[config.mk]
export PLATFORM = ihp-sg13g2
export DESIGN_NAME = imem_loader
export DESIGN_NICKNAME = d
export VERILOG_FILES = /design/src/rtl/riscv_pkg.sv /design/src/rtl/loader_byte_packer.sv /design/src/rtl/imem_loader.sv
export SDC_FILE = /design/constraint.sdc
export NUM_CORES = 1
export LEC_CHECK = 0
export BUFFER_PORTS_ARGS = -buffer_cell sg13g2_buf_2
export CORE_UTILIZATION = 48
export CTS_CLUSTER_DIAMETER = 200
export DETAILED_ROUTE_END_ITERATION = 6
export GPL_ROUTABILITY_DRIVEN = 0
export GPL_TIMING_DRIVEN = 0
export PLACE_DENSITY = 0.69
export SLEW_MARGIN = 40
export SYNTH_ARGS = -nofsm -noshare
export SYNTH_HDL_FRONTEND = slang
export SYNTH_SLANG_ARGS = --single-unit
[constraint.sdc]
create_clock -name clk -period 2.8 [get_ports clk]
set_input_delay 0.14 -clock clk [delete_from_list [all_inputs] [get_ports clk]]
set_output_delay 0.14 -clock clk [all_outputs]
set_load 0.03 [all_outputs]
[src/rtl/riscv_pkg.sv]
// Shared definitions for the instruction-memory loader.
// Provides the loader FSM state encoding, the frame magic byte, common
// datapath widths and small state-decode helpers used by imem_loader.
package riscv_pkg;

  localparam int unsigned BYTE_W  = 8;
  localparam int unsigned WORD_W  = 32;
  localparam int unsigned COUNT_W = 16;

  localparam logic [BYTE_W-1:0] LOADER_MAGIC = 8'hA5;

  typedef enum logic [2:0] {
    ST_IDLE   = 3'd0,
    ST_SYNC   = 3'd1,
    ST_LEN_LO = 3'd2,
    ST_LEN_HI = 3'd3,
    ST_DATA   = 3'd4,
    ST_CSUM   = 3'd5,
    ST_DONE   = 3'd6,
    ST_ERR    = 3'd7
  } loader_state_e;

  // States after the magic byte, where the inter-byte timeout is armed.
  function automatic logic loader_in_frame(input loader_state_e s);
    return (s == ST_LEN_LO) || (s == ST_LEN_HI) || (s == ST_DATA) || (s == ST_CSUM);
  endfunction

  // States in which the byte stream is consumed.
  function automatic logic loader_accepts(input loader_state_e s);
    return (s == ST_SYNC) || loader_in_frame(s);
  endfunction

endpackage

[src/rtl/loader_byte_packer.sv]
// Assembles four little-endian bytes into a 32-bit word.
// Ports:
//   clk, reset      clock and asynchronous active-low reset
//   clear           restart assembly at byte 0 (start of a new load)
//   byte_valid      a payload byte is accepted this cycle
//   byte_data       the payload byte
//   word_valid      one-cycle pulse, the cycle after the 4th byte is accepted
//   word            the assembled word, held until the next completion
module loader_byte_packer
  import riscv_pkg::*;
(
  input  logic              clk,
  input  logic              reset,
  input  logic              clear,
  input  logic              byte_valid,
  input  logic [BYTE_W-1:0] byte_data,
  output logic              word_valid,
  output logic [WORD_W-1:0] word
);

  localparam int unsigned HOLD_W = WORD_W - BYTE_W;

  logic [1:0]        cnt, cnt_n;
  logic [HOLD_W-1:0] hold, hold_n;
  logic [WORD_W-1:0] word_n;
  logic              word_valid_n;

  // Byte slotting; the 4th byte bypasses the holding register into the word.
  always_comb begin
    cnt_n        = cnt;
    hold_n       = hold;
    word_n       = word;
    word_valid_n = 1'b0;
    if (clear) begin
      cnt_n  = 2'd0;
      hold_n = '0;
    end else if (byte_valid) begin
      cnt_n = cnt + 2'd1;
      case (cnt)
        2'd0: hold_n[7:0]   = byte_data;
        2'd1: hold_n[15:8]  = byte_data;
        2'd2: hold_n[23:16] = byte_data;
        default: begin
          word_n       = {byte_data, hold};
          word_valid_n = 1'b1;
        end
      endcase
    end
  end

  // Packer registers.
  always_ff @(posedge clk or negedge reset) begin
    if (!reset) begin
      cnt        <= 2'd0;
      hold       <= '0;
      word       <= '0;
      word_valid <= 1'b0;
    end else begin
      cnt        <= cnt_n;
      hold       <= hold_n;
      word       <= word_n;
      word_valid <= word_valid_n;
    end
  end

endmodule

[src/rtl/imem_loader.sv]
// Instruction-memory loader: parses a framed byte stream
// (A5, count16 LE, count x 4 payload bytes LE, XOR checksum) and writes the
// payload words into instruction memory while holding the CPU in reset.
// Ports:
//   clk, reset             clock and asynchronous active-low reset
//   load_req               pulse that starts a load (IDLE/DONE/ERR only)
//   in_valid/in_data       byte stream, accepted when in_valid && in_ready
//   in_ready               decoded from state
//   imem_we/addr/wdata     registered write port, one strobe per word
//   cpu_hold               CPU reset request while a load is in progress
//   done/error             sticky load result flags
module imem_loader
  import riscv_pkg::*;
#(
  parameter logic [31:0] BASE_ADDR      = 32'h0000_0000,
  parameter int unsigned MAX_WORDS      = 1024,
  parameter int unsigned TIMEOUT_CYCLES = 1_000_000
) (
  input  logic              clk,
  input  logic              reset,
  input  logic              load_req,
  input  logic              in_valid,
  input  logic [BYTE_W-1:0] in_data,
  output logic              in_ready,
  output logic              imem_we,
  output logic [WORD_W-1:0] imem_addr,
  output logic [WORD_W-1:0] imem_wdata,
  output logic              cpu_hold,
  output logic              done,
  output logic              error
);

  localparam int unsigned TIMER_W = $clog2(TIMEOUT_CYCLES + 1);
  localparam int unsigned LEFT_W  = COUNT_W + 2;

  loader_state_e      state, state_n;
  logic [BYTE_W-1:0]  count_lo, count_lo_n;
  logic [LEFT_W-1:0]  bytes_left, bytes_left_n;
  logic [BYTE_W-1:0]  csum, csum_n;
  logic [TIMER_W-1:0] timer, timer_n;
  logic [WORD_W-1:0]  addr_n;
  logic               cpu_hold_n, done_n, error_n;
  logic               pack_clear, pack_valid;
  logic               word_valid;
  logic [WORD_W-1:0]  word;
  logic               hs;
  logic [COUNT_W-1:0] count_full;

  assign in_ready   = loader_accepts(state);
  assign hs         = in_valid && in_ready;
  assign count_full = {in_data, count_lo};

  // The packer's registered strobe and word form the write port directly,
  // giving one cycle from the 4th byte handshake to imem_we.
  assign imem_we    = word_valid;
  assign imem_wdata = word;

  loader_byte_packer u_packer (
    .clk        (clk),
    .reset      (reset),
    .clear      (pack_clear),
    .byte_valid (pack_valid),
    .byte_data  (in_data),
    .word_valid (word_valid),
    .word       (word)
  );

  // Next-state, datapath and flag logic.
  always_comb begin
    state_n      = state;
    count_lo_n   = count_lo;
    bytes_left_n = bytes_left;
    csum_n       = csum;
    timer_n      = timer;
    addr_n       = imem_addr;
    cpu_hold_n   = cpu_hold;
    done_n       = done;
    error_n      = error;
    pack_clear   = 1'b0;
    pack_valid   = 1'b0;

    // imem_addr always points at the word being (or next to be) written.
    if (word_valid) begin
      addr_n = imem_addr + 32'd4;
    end

    // Inter-byte gap counter, only armed once the magic byte is seen.
    if (loader_in_frame(state)) begin
      timer_n = hs ? '0 : timer + TIMER_W'(1);
    end

    case (state)
      ST_IDLE, ST_DONE, ST_ERR: begin
        if (load_req) begin
          state_n      = ST_SYNC;
          cpu_hold_n   = 1'b1;
          done_n       = 1'b0;
          error_n      = 1'b0;
          csum_n       = '0;
          count_lo_n   = '0;
          bytes_left_n = '0;
          timer_n      = '0;
          addr_n       = BASE_ADDR;
          pack_clear   = 1'b1;
        end
      end
      ST_SYNC: begin
        if (hs && (in_data == LOADER_MAGIC)) begin
          state_n = ST_LEN_LO;
        end
      end
      ST_LEN_LO: begin
        if (hs) begin
          count_lo_n = in_data;
          state_n    = ST_LEN_HI;
        end
      end
      ST_LEN_HI: begin
        if (hs) begin
          if (32'(count_full) > MAX_WORDS) begin
            state_n = ST_ERR;
            error_n = 1'b1;
          end else if (count_full == '0) begin
            state_n = ST_CSUM;
          end else begin
            bytes_left_n = {count_full, 2'b00};
            state_n      = ST_DATA;
          end
        end
      end
      ST_DATA: begin
        if (hs) begin
          pack_valid   = 1'b1;
          csum_n       = csum ^ in_data;
          bytes_left_n = bytes_left - LEFT_W'(1);
          if (bytes_left == LEFT_W'(1)) begin
            state_n = ST_CSUM;
          end
        end
      end
      ST_CSUM: begin
        if (hs) begin
          if (in_data == csum) begin
            state_n    = ST_DONE;
            done_n     = 1'b1;
            cpu_hold_n = 1'b0;
          end else begin
            state_n = ST_ERR;
            error_n = 1'b1;
          end
        end
      end
      default: state_n = ST_IDLE;
    endcase

    // Gap limit reached with no byte this cycle aborts the frame.
    if (loader_in_frame(state) && !hs && (timer == TIMER_W'(TIMEOUT_CYCLES - 1))) begin
      state_n = ST_ERR;
      error_n = 1'b1;
    end
  end

  // State and output registers.
  always_ff @(posedge clk or negedge reset) begin
    if (!reset) begin
      state      <= ST_IDLE;
      count_lo   <= '0;
      bytes_left <= '0;
      csum       <= '0;
      timer      <= '0;
      imem_addr  <= BASE_ADDR;
      cpu_hold   <= 1'b0;
      done       <= 1'b0;
      error      <= 1'b0;
    end else begin
      state      <= state_n;
      count_lo   <= count_lo_n;
      bytes_left <= bytes_left_n;
      csum       <= csum_n;
      timer      <= timer_n;
      imem_addr  <= addr_n;
      cpu_hold   <= cpu_hold_n;
      done       <= done_n;
      error      <= error_n;
    end
  end

endmodule

* Word level (Yosys, flattened, before mapping) *
Index checks and enable logic that the tools add are counted.

word-level totals
  register bits after elaboration = 151
  output and inout port bits = 69
  input port bits = 12
  word-level logic and storage cells = 144

operators by class
  $add $sub $neg = 4
  bitwise gates (word level) = 3
  eq/ne operators = 30
  reductions and logical operators = 33
  mux-type cells = 58
  magnitude comparators = 1

operators by type and width
  cell                                                                                count
  32-bit two-way mux                                                                  3
  18-bit two-way mux                                                                  5
  20-bit two-way mux                                                                  4
  18-bit case mux with 3 select lines                                                 1
  24-bit two-way mux                                                                  2
  8-bit two-way mux                                                                   6
  32-bit by 3-bit adder with 32-bit output (second input constant)                    1
  8-bit case mux with 2 select lines                                                  2
  3-bit two-way mux                                                                   8
  20-bit by 1-bit adder with 20-bit output (second input constant)                    1
  20-bit equality test (second input constant)                                        1
  1-bit two-way mux                                                                   20
  18-bit by 1-bit equality test with 1-bit output (second input constant)             1
  3-bit case mux with 6 select lines                                                  1
  18-bit by 1-bit subtractor with 18-bit output (second input constant)               1
  16-bit by 11-bit greater-than comparator with 1-bit output (second input constant)  1
  16-bit logical NOT                                                                  1
  3-bit by 2-bit inequality test with 1-bit output (second input constant)            5
  2-bit inequality test (second input constant)                                       7
  2-bit nonzero test                                                                  7
  3-bit equality test (second input constant)                                         4
  6-bit AND reduction                                                                 2
  3-bit by 1-bit inequality test with 1-bit output (second input constant)            3
  3-bit AND reduction                                                                 3
  25 further kinds                                                                    39

* Depth between registers and ports, before layout *
Gate-level depths: netlist of run 1.

  word-level depth = 11
  depth in mapped cells = 10
  gate-level depth less buffers = 6

* Hierarchy *
From an unflattened synthesis of run 1, not the netlist that was laid out.

unflattened totals
  cell total of the unflattened synthesis = 773
  area total of the unflattened synthesis = 13754.4 sq um

by module, submodules not included
  module              area each (sq um)  cells an instance  seq. area each (sq um)  instances
  imem_loader         9314.6             606                4409.0                  1
  loader_byte_packer  4439.8             167                2890.3                  1

* Worst setup path before layout of run 1 *
Ideal clock, no wire load.

  kind = register to register
  from = reg u_packer.word_valid
  to = reg imem_addr[31]
  setup time = 0.120 ns
  setup slack = 1.357 ns
  arrival = 1.322 ns
  required time = 2.680 ns
  period minus slack after synthesis = 1.443 ns
  cell stages (with the launch flop) = 8
  buffers on the path = 1
  cells stage by stage = dfrbpq_1 and4_1 buf_8 nand3_1 nor4_2 nand4_1 xor2_1 nor2_2

between the ends
  cells in the longest elaborated chain, start to end = 3

RTL lines
  element                   line                      source
  start: declaration        loader_byte_packer.sv:17  output logic word_valid,
  start signal: assignment  loader_byte_packer.sv:62  word_valid <= word_valid_n;
  32-bit two-way mux (*)    imem_loader.sv:83         if (word_valid) begin
  32-bit two-way mux        imem_loader.sv:94         if (load_req) begin
  32-bit two-way mux (*)    imem_loader.sv:92         case (state)
  via addr_n[31]            imem_loader.sv:41         logic [WORD_W-1:0] addr_n;
  end signal: assignment    imem_loader.sv:181        imem_addr <= addr_n;
  end: declaration          imem_loader.sv:26         output logic [WORD_W-1:0] imem_addr,

Mark *: on every way through the listed nets, which the timed path passes. The rest lies on a longest branch.
A chain may end at the register's enable or synchronous reset.

* Final worst setup path of run 1 *
  from = reg state[1]
  to = reg u_packer.hold[22]

between the ends
  cells in the longest elaborated chain, start to end = 10
  elaborated cells between the ends (all ways) = 21
  classes of those cells = eq/ne (7); mux (4); reduce/logical (10)

RTL lines
  element                                         line                      source
  start: declaration                              imem_loader.sv:36         loader_state_e state, state_n;
  start signal: assignment                        imem_loader.sv:176        state <= state_n;
  3-bit by 2-bit equality test with 1-bit output  riscv_pkg.sv:25           return (s == ST_LEN_LO) || (s == ST_LEN_HI) || (s == ST_DATA) || (s == ST_CSUM);
  1-bit logical OR (3 in series)                  riscv_pkg.sv:25
  1-bit logical OR                                riscv_pkg.sv:30           return (s == ST_SYNC) || loader_in_frame(s);
  1-bit logical AND                               imem_loader.sv:50         assign hs = in_valid && in_ready;
  1-bit two-way mux                               imem_loader.sv:132        if (hs) begin
  1-bit two-way mux                               imem_loader.sv:92
  2-bit nonzero test (no line)                    -
  2-bit AND reduction (no line)                   -
  end signal: assignment                          loader_byte_packer.sv:60  hold <= hold_n;
  end: declaration                                loader_byte_packer.sv:24  logic [HOLD_W-1:0] hold, hold_n;

Parallel ways exist; a longest one is shown, timed or not.

==> results of run 1 <==
layout make-up:
cell class                 count  area [um^2]  area share, %
inverter                      27          147          0.915
clock buffer                  49         1500           9.36
multi-input combinational    524         5300           33.0
clock inverter                11         59.9          0.373
tie                            2         14.5         0.0903
sequential                   149         7300           45.4
timing repair buffer         140         1220           7.57
buffer                        54          532           3.31
cell usage in the layout (no fill, tap or decap), types with 10 or more instances in the layout:
cell type    n
inv_1       38
dfrbpq_1   149
o21ai_1     78
nor2_1      92
nand4_1     18
buf_2       88
nand2_1     90
xnor2_1     42
xor2_1      16
buf_8       36
a22oi_1     10
nand3_1     16
buf_16      16
buf_1       87
nand2b_1    14
and2_1      11
nor3_1      20
mux2_1      32
a21oi_1     27
nor4_1      12
stage by stage:
| stage | hold slack, ns | total power, uW | cell area, um^2 |
|---|---|---|---|
| global placement | 0.273 | 5040 | 13900 |
| global route | 0.179 | 7920 | 16100 |
| detailed placement | 0.277 | 5130 | 14400 |
| finish | 0.140 | 7580 | 16100 |
| CTS | 0.00144 | 7580 | 16100 |
| floorplan | 0.237 | 4680 | 13300 |
synthesized netlist by cell type (all sizes together):
| cell | instances | area, um^2 |
|---|---|---|
| a21o | 8 | 102 |
| a21oi | 27 | 245 |
| a22oi | 10 | 108 |
| and2 | 11 | 99.8 |
| and3 | 6 | 76.2 |
| and4 | 6 | 87.1 |
| buf | 54 | 532 |
| dfrbpq | 149 | 7300 |
| inv | 27 | 147 |
| mux2 | 32 | 581 |
| nand2 | 91 | 664 |
| nand2b | 14 | 127 |
| nand3 | 16 | 145 |
| nand3b | 2 | 25.4 |
| nand4 | 18 | 196 |
| nor2 | 94 | 689 |
| nor2b | 4 | 36.3 |
| nor3 | 23 | 230 |
| nor4 | 16 | 218 |
| o21ai | 78 | 708 |
| or2 | 4 | 36.3 |
| or3 | 4 | 50.8 |
| or4 | 2 | 29.0 |
| tielo | 1 | 7.26 |
| xnor2 | 42 | 610 |
| xor2 | 16 | 232 |
worst reg2reg max path: stages (launching register included):
cell	delay (ns)
dfrbpq_1	0.17
buf_4	0.09
buf_1	0.16
or3_1	0.13
a21oi_1	0.12
buf_4	0.12
buf_1	0.14
nor2_1	0.31
buf_2	0.18
buf_1	0.17
nand2_1	0.10
o21ai_1	0.04
repair_timing:
action,CTS,global route
hold buffers,7,1
endpoints found under the setup margin,0,0
endpoints found under the hold margin,11,1
power by group:
part           internal [uW]  total, uW  switching [uW]
clock                   1700       2450             745
combinational            543       1420             877
sequential              3520       3710             191
total                   5760       7580            1810
final timing paths:
path                                   startpoint  slack [ns]                end  cells past startpoint
worst max-delay path                     state[1]        0.95  u_packer.hold[22]                     11
worst min-delay path                     load_req        0.14           state[2]                      6
worst max register to register           state[1]        0.95  u_packer.hold[22]                     11
worst min register to register  u_packer.hold[15]        0.28  u_packer.hold[15]                      2
max in group asynchronous                   reset        1.89           state[1]                      6
min in group asynchronous                   reset        0.29   u_packer.word[8]                      3
flip-flops by register name, indices dropped and copies added (netlist names):
signal and cells:
u_packer.word 32, imem_addr 30, u_packer.hold 24, timer 20
bytes_left 18, count_lo 8, csum 8, state 3
u_packer.cnt 2, cpu_hold 1, done 1, error 1
u_packer.word_valid 1
cell families after synthesis:
logic type	synth area share, %
simple gates	20.4
flops	55.0
compound gates	8.75
buf+inv	5.11
xor+xnor	6.34
mux	4.37
other cells	0.0546
layer usage:
layer | routed length, um | part of all wire (%)
Metal5 | 12 | 0.047
Metal4 | 884 | 3.5
Metal3 | 11400 | 45
Metal2 | 13000 | 52
==> impl_metrics.ini, run 1 <==
[run_status]
outcome = finished, violations left
failed_checks = max-fanout violations

[timing]
finalSetupTns_ns = 0
worst_pin_slew_ns = 0.383
fin_crit_sh_pct = 66.1
drv_fanout = 1
post-route-min-period_ns = 1.85
skew_ns = 0.00830
setup_viol = 0
drv_slew = 0
slew_headroom_pct = 84.7
max_freq_mhz = 540
hold_viol = 0
finalWorstSetupSlack_ns = 0.948
rsz0062_at_grt = false

[floorplanning]
io_pins = 81
die_y_um = 201
core_area_um2 = 27000
taps = 0
die_w_um = 201
initial_core_util_pct = 49.2
dieArea_um2 = 40500
rows = 43

[clock_network]
clk_latency_ns = 0.37
cts-root-buf = buf_8
htreeDepth = 5
cts_buffer_depth = 3
clock_sinks = 149
post-cts-setup-buffers = 0
cts_resized = 0
cts_made_buffers = 49
path_clk_slew_ns = 0.03
tritoncts = done

[detailed_routing]
route.detailed.drc = 0
drt_iter0_markers = 325
drt-pass1-iter-count = 4
viasPerCell = 6.11
wl_um = 25300
wl_per_cell_um = 26.5
final_antenna_net_count = 0
vias = 5844

[placement]
port_buffers = 70
post-place-ws_ns = 0.931
place_inst = 888
hpwl_um = 18700

[grt]
gr-usage-metal2_pct = 21.4
grt.busiest_layer = Metal2
grt_pass1_vias = 6056
grtUsagemetal4_pct = 0.143
use_metal3_pct = 13.6
antenna_found_initial = 0
grt_pass1_wl_um = 40000
gr-total-overflow = 0
track_usage_pct = 8.58
grt_max_degree = 17

[pwr]
power_per_cell_area_nw_per_um2 = 472
p_leak_uw = 0.791
peakVddDrop_mv = 10.1

[setup_path]
max_stage_delay_ns = 0.31
end_kind = register
critPathRequiredTime_ns = 3.04
cpMaxStageDelayCell = nor2_1
crit_buf_inv = 6
critical-path-top-delay-family = buffers and inverters
start_kind = register
cp_cell_sequence = buf_4 -> buf_1 -> or3_1 -> a21oi_1 -> buf_4 -> buf_1 -> nor2_1 -> buf_2 -> buf_1 -> nand2_1 -> o21ai_1
timing.critical_path.mode_cell = buf_1
path_max_fanout = 8
critPathKind = reg2reg
critPathArrivalTime_ns = 2.09

[synth]
synth.avg_cell_area_um2 = 17.6
synth.ff_latch_count = 149
seq_area_frac_synth_pct = 55.0
netlist_instances = 755
synth_warnings = 1
syn_area_um2 = 13300
ys_types = 33

[cells_and_area]
stdcell_count = 956
area_growth_pct = 21.0
final_util_pct = 59.5
fillers = 1399
layout.nets = 959
drive_gt1_share_pct = 16.5
antenna_cells = 0

[run]
drv_cap = 0

[worst_hold_path]
hp-class = in2reg
No activity file was read; power rests on OpenSTA's default activity.
==> run 2, diff against run 1 <==
PLACE_DENSITY = 0.72   (was 0.69)
clock period = 1.6 ns   (was 2.8 ns; I/O delays follow)
==> run 2 against run 1 <==
Compared with the run above:
- the flow still finishes with violations (max-fanout violations)
- clock power rose by 75%
- critical path depth is 2 lower
- maximum frequency increased by 21%
- cell area rose by 2.1%
- largest cell class unchanged
==> impl_metrics.ini, run 2 (synthesized netlist as in run 1, its figures left out) <==
[run_status]
outcome = finished, violations left
failed_checks = max-fanout violations

[grt]
antenna_found_initial = 0
track_usage_pct = 8.77
grt_pass1_vias = 6097
grt_pass1_wl_um = 41000
gr-total-overflow = 0
grt_max_degree = 17

[cells_and_area]
drive_gt1_share_pct = 19.7
final_common_cell = dfrbpq_1
top_regs = u_packer.word x32, imem_addr x30, u_packer.hold x24
fillers = 1366
antenna_cells = 0
regMostFlops = u_packer.word
final_cell_mix = 149 x dfrbpq_1, 98 x buf_2, 89 x nand2_1, 89 x nor2_1, 86 x buf_1
area_growth_pct = 23.5
largest_reg_flops = 32
layout.nets = 981

[detailed_routing]
drt-pass1-iter-count = 4
viasPerCell = 6.31
route.detailed.drc = 0
wl_per_cell_um = 27.5
wl_um = 26900
vias = 6176
drt_iter0_markers = 369
final_antenna_net_count = 0

[setup_path]
timing.rr.start = state[1]
path_depth = 9
r2r_cells = 9
path_max_fanout = 8
max_stage_delay_ns = 0.19
critical-path-top-delay-family = simple AND/OR/NAND/NOR gates
cp_cell_sequence = buf_4 -> buf_2 -> xnor2_1 -> nor3_2 -> and4_1 -> buf_2 -> o21ai_1 -> o21ai_1 -> o21ai_1
crit_path_end = state[1]
critPathArrivalTime_ns = 1.78
crit_path_start = state[1]
crit_buf_inv = 3
start_kind = register
reg2reg_to = state[1]
timing.critical_path.mode_cell = o21ai_1
end_kind = register
critPathKind = reg2reg
cpMaxStageDelayCell = nor3_2
reg2reg_slack_ns = 0.07
critPathRequiredTime_ns = 1.85

[placement]
post-place-ws_ns = -0.213
port_buffers = 70
hpwl_um = 19200

[floorplanning]
die_y_um = 201
dieArea_um2 = 40500
die_w_um = 201
initial_core_util_pct = 49.2
rows = 43
core_area_um2 = 27000
taps = 0
io_pins = 81

[timing]
drv_slew = 0
drv_fanout = 1
setup_viol = 0
fin_crit_sh_pct = 95.4
finalSetupTns_ns = 0
max_freq_mhz = 655
finalWorstSetupSlack_ns = 0.0729
whs_ns = 0.0394
slew_headroom_pct = 85.7
post-route-min-period_ns = 1.53
worst_pin_slew_ns = 0.358
hold_viol = 0
skew_ns = 0.0322

[clock_network]
cts_buffer_depth = 3
clk_latency_ns = 0.38
tritoncts = done
clock_sinks = 149
cts_made_buffers = 49
cts-root-buf = buf_8
htreeDepth = 5
path_clk_slew_ns = 0.03

[pwr]
p_leak_uw = 0.779
peakVddDrop_mv = 10.3
power_per_cell_area_nw_per_um2 = 826

[run]
drv_cap = 0

[worst_hold_path]
hp-class = in2reg
## run 2: how the worst min path moves through the flow
stage                     cells after the start  slack, ns              start           endpoint
after floorplan                               0       0.18              reset      bytes_left[0]
after global placement                        2       0.27  u_packer.hold[20]  u_packer.hold[20]
after detailed placement                      2       0.28  u_packer.hold[20]  u_packer.hold[20]
after CTS                                     3      0.006         in_data[7]     bytes_left[17]
after global routing                          5       0.05           load_req           cpu_hold
final                                         3       0.04         in_data[7]     bytes_left[17]
## run 2: worst register-to-register path, delay by kind of cell (launching register included)
family / cells / stage delay (ns)
and+or+nand+nor: 2 / 0.38
AOI/OAI and AO/OA: 3 / 0.33
DFF: 1 / 0.17
buffers and inverters: 3 / 0.34
xor gates and xnor gates: 1 / 0.18
## run 2: stage by stage
step           utilization, %  power (uW)  instances  instance area [um^2]
6_report                 60.8       13500        978                 16400
5_1_grt                  60.8       14100        978                 16400
4_1_cts                  59.8       13400        961                 16100
3_5_place_dp             53.3        8990        890                 14400
3_3_place_gp             51.6        8820        826                 13900
2_1_floorplan               -        8180        756                 13300
## run 2: layer usage
metal | vias to the layer above | routed length, um | global-route usage [%]
Metal2 | 2891 | 14400 | 22.8
Metal3 | 180 | 11400 | 13.2
Metal4 | 3 | 1150 | 0.0772
Metal5 | - | 27 | 0
Metal1 | 3102 | - | -
## run 2: timing repair
item                                    CTS  global route
setup buffers                             4            17
gates resized for setup                  14            32
endpoints found under the setup margin   74           108
pin swaps                                 2             8
hold buffers                              7             0
hold endpoints to repair                 13             0
## run 2: area by class of cell
class / instances / area [um^2] / area share (%)
Sequential cell: 149 / 7300 / 44.5
Multi-Input combinational cell: 524 / 5360 / 32.7
Clock buffer: 49 / 1500 / 9.17
Timing Repair Buffer: 162 / 1480 / 9.03
Buffer: 54 / 537 / 3.27
Inverter: 27 / 147 / 0.896
Clock inverter: 11 / 59.9 / 0.365
Tie cell: 2 / 14.5 / 0.0885
## run 2: report_power, final
| part | internal (uW) | switching [uW] |
|---|---|---|
| combinational | 1110 | 1660 |
| clock | 2980 | 1310 |
| sequential | 6150 | 339 |
==> run 3, diff against run 2 <==
CTS_BUF_LIST = sg13g2_buf_2 sg13g2_buf_4 sg13g2_buf_8   (was not set)
==> run 3 against run 2 <==
Compared with the run above:
- the flow still finishes with violations (max-fanout violations)
- flip-flop and latch count unchanged
- via count decreased by 0.97%
- hold slack got worse by 0.011 ns
- setup slack improved by 0.0083 ns
- sequential share of layout area increased by 1.3 points
- clock power decreased by 20%
- first-iteration DRC count decreased by 5.7%
- largest cell class unchanged
==> impl_metrics.ini, run 3 (synthesized netlist as in run 1, its figures left out) <==
[grt]
grt_pass1_vias = 6074
gr-total-overflow = 0
grt_max_degree = 17
track_usage_pct = 8.74
antenna_found_initial = 0
grt_pass1_wl_um = 40900

[detailed_routing]
drt-pass1-iter-count = 4
route.detailed.drc = 0
final_antenna_net_count = 0
viasPerCell = 6.29
vias = 6116
drt_iter0_markers = 348
wl_per_cell_um = 27.5
wl_um = 26700

[floorplanning]
die_w_um = 201
io_pins = 81
core_area_um2 = 27000
dieArea_um2 = 40500
rows = 43
initial_core_util_pct = 49.2
die_y_um = 201
taps = 0

[clock_network]
path_clk_slew_ns = 0.03
cts_buffer_depth = 3
clk_latency_ns = 0.30
cts-root-buf = buf_8
clock_sinks = 149
tritoncts = done
cts_made_buffers = 49
htreeDepth = 5

[pwr]
p_total_uw = 12600
p_leak_uw = 0.793
peakVddDrop_mv = 9.92
power_per_cell_area_nw_per_um2 = 792

[timing]
finalWorstSetupSlack_ns = 0.0813
post-route-min-period_ns = 1.52
drv_fanout = 1
setup_viol = 0
hold_viol = 0
finalSetupTns_ns = 0
drv_slew = 0
slew_headroom_pct = 85.5
skew_ns = 0.00808
max_freq_mhz = 658
fin_crit_sh_pct = 94.9
worst_pin_slew_ns = 0.364

[run_status]
outcome = finished, violations left
failed_checks = max-fanout violations

[setup_path]
critPathKind = reg2reg
path_max_fanout = 8
reg2reg_to = imem_addr[29]
critPathArrivalTime_ns = 1.70
r2r_cells = 8
reg2reg_slack_ns = 0.08
start_kind = register
end_kind = register
critPathRequiredTime_ns = 1.78
timing.rr.start = imem_addr[2]

[worst_hold_path]
hp-start = in_data[7]
hold_end = count_lo[7]
hp-class = in2reg
hold_depth = 3

[cells_and_area]
final_cell_mix = 149 x dfrbpq_1, 100 x buf_2, 89 x nand2_1, 89 x buf_1, 89 x nor2_1
antenna_cells = 0
area_growth_pct = 20.1
layout.nets = 976
top_regs = u_packer.word x32, imem_addr x30, u_packer.hold x24
regMostFlops = u_packer.word
largest_reg_flops = 32
final_common_cell = dfrbpq_1
drive_gt1_share_pct = 19.4
stdcell_count = 973

[placement]
hpwl_um = 19200
port_buffers = 70
post-place-ws_ns = -0.213
place_inst = 890

[run]
drv_cap = 0
-- run 3: changes by cell type in the layout (fill, tap and decap cells not counted), sizes merged --
cell         previous run  this run
buf                   258       257
dlygate4sd3             7         3
-- run 3: worst max-delay path by stage --
stage | from | end | slack, ns | cells past startpoint
global route | state[2] | u_packer.hold[21] | -0.01 | 11
CTS | state[0] | timer[16] | -0.0002 | 13
global placement | reset | imem_addr[8] | -0.54 | 1
detailed placement | state[0] | timer[16] | -0.21 | 13
floorplan | u_packer.word_valid | imem_addr[31] | 0.16 | 7
finish | imem_addr[2] | imem_addr[29] | 0.08 | 8
-- run 3: layout make-up --
class / count / area, um^2
Buffer: 54 / 537
Clock buffer: 49 / 1160
Clock inverter: 11 / 59.9
Fill cell: 1411 / 11000
Inverter: 27 / 147
Multi-Input combinational cell: 524 / 5360
Sequential cell: 149 / 7300
Tie cell: 2 / 14.5
Timing Repair Buffer: 157 / 1370
-- run 3: timing repair --
| action | CTS | global route |
|---|---|---|
| pin swaps | 2 | 9 |
| hold buffers | 3 | 0 |
| cloned | 0 | 0 |
| endpoints found under the hold margin | 3 | 0 |
| gates resized for setup | 15 | 21 |
| setup buffers | 4 | 16 |
| setup endpoints to repair | 75 | 89 |
-- run 3: per-stage QoR --
step	cell area, um^2	utilization [%]	hold slack (ns)
4_1_cts	15700	58.2	0.0176
6_report	15900	59.1	0.0287
2_1_floorplan	13300	-	0.177
5_1_grt	15900	59.1	0.00906
3_5_place_dp	14400	53.3	0.277
3_3_place_gp	13900	51.6	0.273
-- run 3: worst max-delay path, cell delays in order, from the launching register on --
cell      delay [ns]
dfrbpq_1        0.23
nand4_1         0.21
nor4_2          0.25
nand4_1         0.14
buf_1           0.11
buf_2           0.13
nor4_1          0.15
xnor2_1         0.13
nor2_1          0.05
-- run 3: routing by layer --
metal   wire [um]  track usage (%)  share of wire (%)
Metal5          0                0                  0
Metal4       1100                0                4.1
Metal3      11300             13.1                 42
Metal2      14300             22.8                 54
-- run 3: where the power goes --
group | internal [uW] | switching [uW]
Sequential | 6150 | 336
Combinational | 1080 | 1630
Clock | 2260 | 1180
